===== src/rtl/multi_lane_tri_accum.sv =====
// multi_lane_tri_accum
//   Multi-lane triangular accumulator. While a lane is enabled in RUN and its
//   counter y is still below LIMIT, it adds y into its accumulator x and then
//   advances y by STEP. The block also provides load/restart control, wrap or
//   saturating arithmetic on x, sticky overflow flags and per-lane done flags.
//
//   Optional feature macro: ACCUM_INV_CHK_EN
//     When defined, adds the inv_err output. inv_err[i] is a sticky monitor
//     that sets when lane i is done and x < y.
//
// Ports
//   clk       clock, rising edge
//   rst       synchronous active-high reset; takes priority over everything
//   start     loads init_x/init_y into all lanes and enters RUN
//   sat_mode  0: x wraps modulo 2**XW; 1: x saturates at all-ones
//   sel       per-lane step enable
//   init_x    x load value, shared by all lanes
//   init_y    y load value, shared by all lanes
//   x_o       lane i x at [i*XW +: XW]
//   y_o       lane i y at [i*YW +: YW]
//   done      lane i has reached y >= LIMIT since the last load
//   ovf       sticky flag: lane i x overflowed since the last load
//   busy      high while in RUN
//   inv_err   (ACCUM_INV_CHK_EN only) sticky flag: done and x < y seen
module multi_lane_tri_accum #(
  parameter int NCH   = 1,
  parameter int XW    = 16,
  parameter int YW    = 16,
  parameter int LIMIT = 200,
  parameter int STEP  = 1
) (
  input  logic              clk,
  input  logic              rst,
  input  logic              start,
  input  logic              sat_mode,
  input  logic [NCH-1:0]    sel,
  input  logic [XW-1:0]     init_x,
  input  logic [YW-1:0]     init_y,
  output logic [NCH*XW-1:0] x_o,
  output logic [NCH*YW-1:0] y_o,
  output logic [NCH-1:0]    done,
  output logic [NCH-1:0]    ovf,
  output logic              busy
`ifdef ACCUM_INV_CHK_EN
  ,
  output logic [NCH-1:0]    inv_err
`endif
);

  localparam logic [YW-1:0] LIMIT_Y = YW'(LIMIT);
  localparam logic [YW-1:0] STEP_Y  = YW'(STEP);

  typedef enum logic [1:0] {IDLE, RUN, FIN} state_t;

  state_t state, state_nxt;

  always_ff @(posedge clk) begin
    if (rst) state <= IDLE;
    else     state <= state_nxt;
  end

  // A start pulse while in RUN reloads the lanes and keeps the FSM in RUN.
  // It takes precedence over the all-done exit to FIN.
  always_comb begin
    state_nxt = state;
    case (state)
      IDLE:    if (start) state_nxt = RUN;
      RUN:     if (!start && (&done)) state_nxt = FIN;
      FIN:     if (start) state_nxt = RUN;
      default: state_nxt = IDLE;
    endcase
  end

  assign busy = (state == RUN);

  for (genvar i = 0; i < NCH; i++) begin : g_lane
    logic [XW-1:0] x_q, x_nxt;
    logic [YW-1:0] y_q, y_nxt;
    logic [XW:0]   x_sum;
    logic [YW:0]   y_sum;
    logic          step;
    logic          done_q, done_nxt;
    logic          ovf_q, ovf_nxt;

    always_comb begin
      x_sum    = {1'b0, x_q} + {1'b0, XW'(y_q)};
      y_sum    = {1'b0, y_q} + {1'b0, STEP_Y};
      step     = (state == RUN) && sel[i] && (y_q < LIMIT_Y);
      x_nxt    = x_q;
      y_nxt    = y_q;
      ovf_nxt  = ovf_q;
      done_nxt = done_q;
      if (step) begin
        if (x_sum[XW]) begin
          x_nxt   = sat_mode ? {XW{1'b1}} : x_sum[XW-1:0];
          ovf_nxt = 1'b1;
        end else begin
          x_nxt = x_sum[XW-1:0];
        end
        // y clamps at all-ones rather than wrapping back below LIMIT
        y_nxt = y_sum[YW] ? {YW{1'b1}} : y_sum[YW-1:0];
      end
      // done follows the next-state y, so a lane loaded at or above LIMIT
      // reports done on its first RUN edge even without stepping.
      if (state == RUN) done_nxt = (y_nxt >= LIMIT_Y);
    end

    always_ff @(posedge clk) begin
      if (rst) begin
        x_q    <= XW'(1);
        y_q    <= '0;
        done_q <= 1'b0;
        ovf_q  <= 1'b0;
      end else if (start) begin
        x_q    <= init_x;
        y_q    <= init_y;
        done_q <= 1'b0;
        ovf_q  <= 1'b0;
      end else begin
        x_q    <= x_nxt;
        y_q    <= y_nxt;
        done_q <= done_nxt;
        ovf_q  <= ovf_nxt;
      end
    end

    assign x_o[i*XW +: XW] = x_q;
    assign y_o[i*YW +: YW] = y_q;
    assign done[i]         = done_q;
    assign ovf[i]          = ovf_q;

`ifdef ACCUM_INV_CHK_EN
    localparam int CW = (XW > YW) ? XW : YW;
    logic inv_q;

    // Evaluated on next-state values so the flag lines up with done.
    always_ff @(posedge clk) begin
      if (rst || start) inv_q <= 1'b0;
      else              inv_q <= inv_q | (done_nxt & (CW'(x_nxt) < CW'(y_nxt)));
    end

    assign inv_err[i] = inv_q;
`endif
  end

endmodule

===== config.mk =====
export PLATFORM = asap7
export DESIGN_NAME = multi_lane_tri_accum
export DESIGN_NICKNAME = d
export VERILOG_FILES = /design/src/rtl/multi_lane_tri_accum.sv
export SDC_FILE = /design/constraint.sdc
export NUM_CORES = 1
export LEC_CHECK = 0
export BUFFER_PORTS_ARGS = -buffer_cell BUFx2_ASAP7_75t_R
export CORE_ASPECT_RATIO = 1.75
export CORE_MARGIN = 2.5
export CORE_UTILIZATION = 55
export CORNER = TC
export CTS_CLUSTER_DIAMETER = 20
export DETAILED_ROUTE_END_ITERATION = 6
export GPL_TIMING_DRIVEN = 0
export PLACE_DENSITY = 0.81
export SLEW_MARGIN = 20
export SYNTH_ARGS = -nofsm -noshare
export SYNTH_HDL_FRONTEND = slang
export SYNTH_SLANG_ARGS = --single-unit
export TNS_END_PERCENT = 50

===== constraint.sdc =====
# times in ps, capacitances in fF
create_clock -name clk -period 630 [get_ports clk]
set_input_delay 94.5 -clock clk [delete_from_list [all_inputs] [get_ports clk]]
set_output_delay 94.5 -clock clk [all_outputs]
set_load 10 [all_outputs]

==> flow_metrics.py, run 1 <==
metrics = {
    "synth": {
        "synth-seq-cells": 36,
        "yosysTopAreaCell": "DFFHQNx1",
        "synthArstFlopShare": 0,
        "netlist.area_leader.share": 0.240,
        "synth_area_leaders": "DFFHQNx1, XNOR2x2, NAND2x1",
        "yosysWarnings": 1,
        "syn_inst": 357,
        "syn_area_um2": 43.8,
        "synthesis.nets": 395,
        "synth_ff_type": "DFFHQNx1",
        "avgSynthCellArea_um2": 0.123,
        "synth_cell_type_count": 44,
        "seq_area_frac_synth": 0.240,
    },
    "place": {
        "dp.cells": 510,
        "io_buffer_count": 69,
        "placed_cell_area_um2": 51.3,
        "dp_hpwl_um": 934,
        "gp_congestion": 0.562,
        "dpl_worst_slack_ps": 216,
    },
    "critical_path": {
        "start_kind": "register",
        "worstSetupPathType": "reg -> reg",
        "path_max_fanout": 10,
        "critPathArrivalTime_ps": 465,
        "critPathCaptureType": "register",
        "critPathRequiredTime_ps": 675,
    },
    "clock_network": {
        "cts_tree": "built",
        "postCtsSetupRepairBufs": 0,
        "clockRootBuffer": "BUFx4",
        "clk_latency_ps": 57,
        "cts_max_path_buffers": 2,
        "clk_pin_slew_ps": 24,
        "cts_made_buffers": 5,
        "cts_resized": 0,
        "postCtsHoldBufs": 0,
        "clock-sinks": 36,
        "htreeDepth": 2,
    },
    "pwr": {
        "switching_share": 0.358,
        "clkPwrFrac": 0.235,
        "p_comb_frac": 0.389,
        "p_leak_nw": 46.7,
        "vdd_drop_max_v": 0.00201,
        "powerDensity_nw_per_um2": 3870,
        "p_int_uw": 130,
        "fin_total_pwr_uw": 202,
        "p_switching_uw": 72.3,
        "pwr-share-seq": 0.375,
    },
    "timing": {
        "max_freq_mhz": 2380,
        "slew_headroom": 0.773,
        "period_needed_ps": 420,
        "fin_ws_ps": 210,
        "tightest_slew_ps": 72.6,
        "layout_worst_path_cycle_share": 0.667,
        "setup_viol": 0,
        "rsz0062_at_grt": "false",
        "setup_tns_ps": 0,
        "finalHoldViolations": 0,
        "slew_violations": 0,
        "final.setup_skew_ps": 3.56,
    },
    "final_layout": {
        "fillers": 465,
        "fin_cells": 518,
        "fin_nets": 471,
        "fin_area_um2": 52.1,
        "syn_to_final_growth_pct": 19.0,
        "antenna_cells": 0,
        "drive_gt1_frac": 0.521,
    },
    "drt": {
        "drt_iter0_drc": 114,
        "viasPerCell": 6.85,
        "drc": 0,
        "routed_wl_um": 1130,
        "dr_total_vias": 3547,
        "dr.pass1.iters": 4,
        "ant_nets": 0,
        "routedWlPerCell_um": 2.19,
    },
    "run": {
        "cap_violations": 0,
    },
    "global_routing": {
        "grt_overflow_total": 0,
        "grt_max_degree": 12,
        "grt_usage": 0.0694,
        "grt_pass1_vias": 3491,
        "grt_pass1_wl_um": 1720,
    },
    "die": {
        "start_util": 0.577,
        "core_area_um2": 75.9,
        "num_rows": 42,
        "io-pin-count": 72,
        "die_area_um2": 197,
        "die_h_um": 16.8,
        "die_w_um": 11.7,
    },
    "min_path": {
        "holdCritPathClass": "in -> reg",
    },
    "outcome": {
        "outcome": "finished clean",
    },
}
==> registers in the layout (all words and copies together) (netlist names) <==
register  cells
done          1
ovf           1
state         2
x_o          16
y_o          16
==> power groups by stage <==
stage	Sequential, mW	Combinational [mW]	Clock, mW
floorplan	0.0779	0.0647	0
global placement	0.0784	0.0781	0
detailed placement	0.0786	0.0785	0
CTS	0.0758	0.0788	0.0477
global route	0.0761	0.0814	0.0500
finish	0.0758	0.0786	0.0475
==> synthesized netlist by cell type (2+ instances only) <==
library cell	n
XOR2x2	11
NAND3x1	2
OR2x4	2
INVx1	41
OAI21x1	7
BUFx6f	5
OR4x1	4
AOI21x1	7
AO21x1	23
OA211x2	15
AND3x2	3
AO221x1	9
BUFx2	16
OR2x2	11
XNOR2x2	23
AOI221x1	2
NOR2x1	11
AND2x2	21
AND3x1	8
AO22x1	3
AOI211x1	2
NAND2x1	28
MAJx3	2
AND4x1	3
OR3x1	10
AND5x1	2
AO32x2	3
AO211x2	2
OAI22x1	2
BUFx4f	3
XNOR2x1	2
BUFx3	5
DFFHQNx1	36
AO32x1	4
MAJx2	7
OA21x2	14
==> metal layers <==
metal | wire length [um] | track usage | vias to the layer above
M6 | 0 | 0 | 0
M3 | 626 | 0.163 | 193
M2 | 309 | 0.104 | 1909
M1 | - | - | 1367
M5 | 112 | 0.0433 | 0
M7 | 0 | 0 | -
M4 | 86 | 0.0249 | 78
==> cells by family (layout without fill, tap and decap cells) <==
group           Yosys count  count (layout)  share of synthesized area
compound gates           97              97                      0.265
xor+xnor                 36              36                      0.132
fa+ha+maj                10              10                     0.0323
buf+inv                  71             148                      0.106
flops                    36              36                      0.240
simple gates            107             107                      0.224
==> through the flow <==
stage	hold WS, ps	utilization
finish	60.5	0.687
floorplan	68.6	-
global route	58.6	0.687
detailed placement	70.4	0.675
CTS	59.6	0.687
global placement	70.3	0.675
==> critical path: stages (launching register included) <==
cell      delay, ps
DFFHQNx1         69
INVx1            33
FAx1             35
MAJx2            36
MAJx2            31
OAI22x1          33
AO221x1          47
AOI221x1         40
BUFx6f           38
NAND2x1          16
AND3x2           28
==> final timing paths <==
check	start	endpoint	slack (ps)	cells past startpoint
worst max register to register	y_o[1]$_SDFF_PP0_	x_o[5]$_SDFFE_PP0P_	210	10
worst min-delay path	init_y[7]	y_o[7]$_SDFF_PP0_	60	3
worst max-delay path	y_o[1]$_SDFF_PP0_	x_o[5]$_SDFFE_PP0P_	210	10
worst min register to register	state[0]$_SDFFE_PP0P_	state[0]$_SDFFE_PP0P_	71	1
==> area by class of cell <==
class                           instances  area (um2)  area share
Multi-Input combinational cell        250        28.6       0.549
Sequential cell                        36        10.5       0.201
Timing Repair Buffer                   69        5.03      0.0965
Buffer                                 30        2.86      0.0548
Tap cell                               84        2.45      0.0470
Inverter                               41        1.79      0.0344
Clock buffer                            7       0.787      0.0151
Clock inverter                          1      0.0729     0.00140
==> cells in the final DEF (no fill, tap or decap), types with 7 or more instances in the layout <==
| cell type | count |
|---|---|
| AOI21x1 | 7 |
| NAND2x1 | 28 |
| AND3x1 | 8 |
| DFFHQNx1 | 36 |
| BUFx2 | 86 |
| OA211x2 | 15 |
| INVx1 | 41 |
| AO221x1 | 9 |
| XNOR2x2 | 23 |
| OR2x2 | 11 |
| MAJx2 | 7 |
| AND2x2 | 21 |
| OR3x1 | 10 |
| NOR2x1 | 11 |
| OAI21x1 | 7 |
| AO21x1 | 23 |
| OA21x2 | 14 |
| XOR2x2 | 11 |
No activity file was read; power rests on OpenSTA's default activity.
==> run 2, diff against run 1 <==
--- a/config.mk
+++ b/config.mk
@@ -5,6 +5,7 @@
 export SDC_FILE = /design/constraint.sdc
 export NUM_CORES = 1
 export LEC_CHECK = 0
+export ABC_AREA = 1
 export BUFFER_PORTS_ARGS = -buffer_cell BUFx2_ASAP7_75t_R
 export CORE_ASPECT_RATIO = 1.75
 export CORE_MARGIN = 2.5
@@ -13,7 +14,7 @@
 export CTS_CLUSTER_DIAMETER = 20
 export DETAILED_ROUTE_END_ITERATION = 6
 export GPL_TIMING_DRIVEN = 0
-export PLACE_DENSITY = 0.81
+export PLACE_DENSITY = 0.8
 export SLEW_MARGIN = 20
 export SYNTH_ARGS = -nofsm -noshare
 export SYNTH_HDL_FRONTEND = slang
==> constraint.sdc (replaced) <==
# times in ps, capacitances in fF
create_clock -name clk -period 430 [get_ports clk]
set_input_delay 64.5 -clock clk [delete_from_list [all_inputs] [get_ports clk]]
set_output_delay 64.5 -clock clk [all_outputs]
set_load 10 [all_outputs]
==> run 2 against run 1 <==
  * Hold slack lost 31 ps
  * Sequential share of layout area decreased by 1.3 points
  * Register-to-register slack lost 140 ps
  * Via count is 4.9% higher
  * Cell count up 11%
  * Combinational power is 73% higher
  * Utilization down 1.3 points
  * Critical path depth increased by 2
  * Sequential power up 53%
  * Critical endpoint is now x_o[11]$_SDFFE_PP0P_
==> flow_metrics.py, run 2 <==
metrics = {
    "timing": {
        "period_needed_ps": 357,
        "finalHoldViolations": 0,
        "tightest_slew_ps": 75.6,
        "setup_tns_ps": 0,
        "fin_ws_ps": 72.9,
        "slew_violations": 0,
        "rsz0062_at_grt": "false",
        "hold_ws_ps": 29.6,
        "slew_headroom": 0.764,
        "setup_viol": 0,
        "max_freq_mhz": 2800,
        "final.setup_skew_ps": 2.90,
        "layout_worst_path_cycle_share": 0.830,
    },
    "die": {
        "core_area_um2": 82.8,
        "die_w_um": 12.0,
        "die_area_um2": 207,
        "start_util": 0.572,
        "num_rows": 44,
        "io-pin-count": 72,
        "die_h_um": 17.3,
    },
    "synth": {
        "syn_inst": 411,
        "synthesis.nets": 449,
        "avgSynthCellArea_um2": 0.115,
        "seq_area_frac_synth": 0.222,
        "syn_area_um2": 47.3,
        "synth_area_leaders": "DFFHQNx1, AOI21x1, OA21x2",
        "yosysTopAreaCell": "DFFHQNx1",
        "synth_ff_type": "DFFHQNx1",
        "netlist.area_leader.share": 0.222,
        "yosysWarnings": 1,
        "synthTopCellsByCount": "INVx1, NAND2x1, OA21x2, AOI21x1, OAI21x1",
        "synth-seq-cells": 36,
        "synth_cell_type_count": 36,
        "synthArstFlopShare": 0,
    },
    "pwr": {
        "fin_total_pwr_uw": 319,
        "p_int_uw": 190,
        "pwr-share-seq": 0.364,
        "p_switching_uw": 130,
        "vdd_drop_max_v": 0.00154,
        "powerDensity_nw_per_um2": 5740,
        "clkPwrFrac": 0.211,
        "p_comb_frac": 0.425,
        "switching_share": 0.407,
        "p_leak_nw": 46.6,
    },
    "place": {
        "gp_congestion": 0.596,
        "dpl_worst_slack_ps": 76.7,
        "dp.cells": 568,
        "dp_hpwl_um": 1040,
        "io_buffer_count": 69,
    },
    "clock_network": {
        "clock-sinks": 36,
        "cts_tree": "built",
        "htreeDepth": 2,
        "postCtsSetupRepairBufs": 0,
        "clockRootBuffer": "BUFx4",
        "cts_made_buffers": 5,
        "cts_max_path_buffers": 2,
        "clk_latency_ps": 56,
        "clk_pin_slew_ps": 23,
        "cts_resized": 0,
        "postCtsHoldBufs": 0,
    },
    "final_layout": {
        "multi_input_area_um2": 32.2,
        "antenna_cells": 0,
        "fin_cells": 575,
        "fin_nets": 525,
        "fillers": 504,
        "mostFrequentLayoutCell": "BUFx2",
        "drive_gt1_frac": 0.407,
        "mostFrequentLayoutCells": "BUFx2, INVx1, NAND2x1, OA21x2, AOI21x1",
        "seq_area_um2": 10.5,
        "syn_to_final_growth_pct": 17.7,
    },
    "critical_path": {
        "r2r_cells": 12,
        "worstSetupPathType": "reg -> reg",
        "critPathArrivalTime_ps": 408,
        "path_max_fanout": 10,
        "critPathCaptureType": "register",
        "critPathRequiredTime_ps": 481,
        "start_kind": "register",
    },
    "drt": {
        "viasPerCell": 6.47,
        "dr_total_vias": 3720,
        "routed-wl-m3_um": 640,
        "m2_length_um": 353,
        "routedWlPerCell_um": 2.10,
        "ant_nets": 0,
        "drt_iter0_drc": 83,
        "dr.pass1.iters": 4,
        "routed_wl_um": 1210,
        "wl_m4_um": 124,
        "drc": 0,
    },
    "min_path": {
        "holdPathStages": 2,
        "holdCritPathClass": "in -> reg",
    },
    "global_routing": {
        "grt_max_degree": 11,
        "grt_pass1_vias": 3699,
        "grt_usage": 0.0707,
        "grt_overflow_total": 0,
        "grt_pass1_wl_um": 1880,
    },
    "outcome": {
        "outcome": "finished clean",
    },
    "run": {
        "cap_violations": 0,
    },
}
run 2: logic make-up (layout without fill, tap and decap cells):
logic type,Yosys count,after routing,synth area share
AOI/OAI and AO/OA,151,151,0.349
xor gates and xnor gates,19,19,0.0647
adders and majority gates,6,6,0.0182
buffers and inverters,81,157,0.0983
DFF,36,36,0.222
and+or+nand+nor,118,118,0.248
run 2: stage by stage:
step | area (um2) | utilization
floorplan | 47.3 | -
global route | 55.7 | 0.673
detailed placement | 54.9 | 0.664
global placement | 54.9 | 0.664
CTS | 55.7 | 0.673
finish | 55.7 | 0.673
run 2: final timing paths:
path	slack [ps]	startpoint	endpoint
max	73	y_o[0]$_SDFF_PP0_	x_o[11]$_SDFFE_PP0P_
min reg2reg	65	state[0]$_SDFFE_PP0P_	state[0]$_SDFFE_PP0P_
max reg2reg	73	y_o[0]$_SDFF_PP0_	x_o[11]$_SDFFE_PP0P_
min	30	init_y[9]	y_o[9]$_SDFF_PP0_
run 2: cell type report:
class,instances,area share
well taps,88,0.0461
repair buffers,69,0.0903
inverters,64,0.0537
plain buffers,17,0.0298
multi-input cells,294,0.578
clock buffers,7,0.0141
flip-flops and latches,36,0.188
run 2: layer usage:
layer  global-route usage  share of wire
M3                  0.158           0.53
M5                 0.0360          0.075
M2                  0.114           0.29
M7                      0              0
M4                 0.0337           0.10
M6                      0              0
run 2: critical path: stages, from the launching register on:
cell	delay, ps
DFFHQNx1	76
NOR2x1	34
FAx1	28
INVx1	19
NAND2x1	21
AOI21x1	21
NAND3x1	19
AOI21x1	15
OAI21x1	41
INVx3	20
BUFx12f	25
OAI21x1	16
AOI21x1	10
run 2: power by group through the flow:
| stage | sequential [mW] | combinational, mW | clock [mW] |
|---|---|---|---|
| 6_report | 0.116 | 0.136 | 0.0676 |
| 2_1_floorplan | 0.119 | 0.114 | 0 |
| 3_3_place_gp | 0.120 | 0.135 | 0 |
| 5_1_grt | 0.117 | 0.141 | 0.0711 |
| 3_5_place_dp | 0.120 | 0.136 | 0 |
| 4_1_cts | 0.116 | 0.136 | 0.0681 |
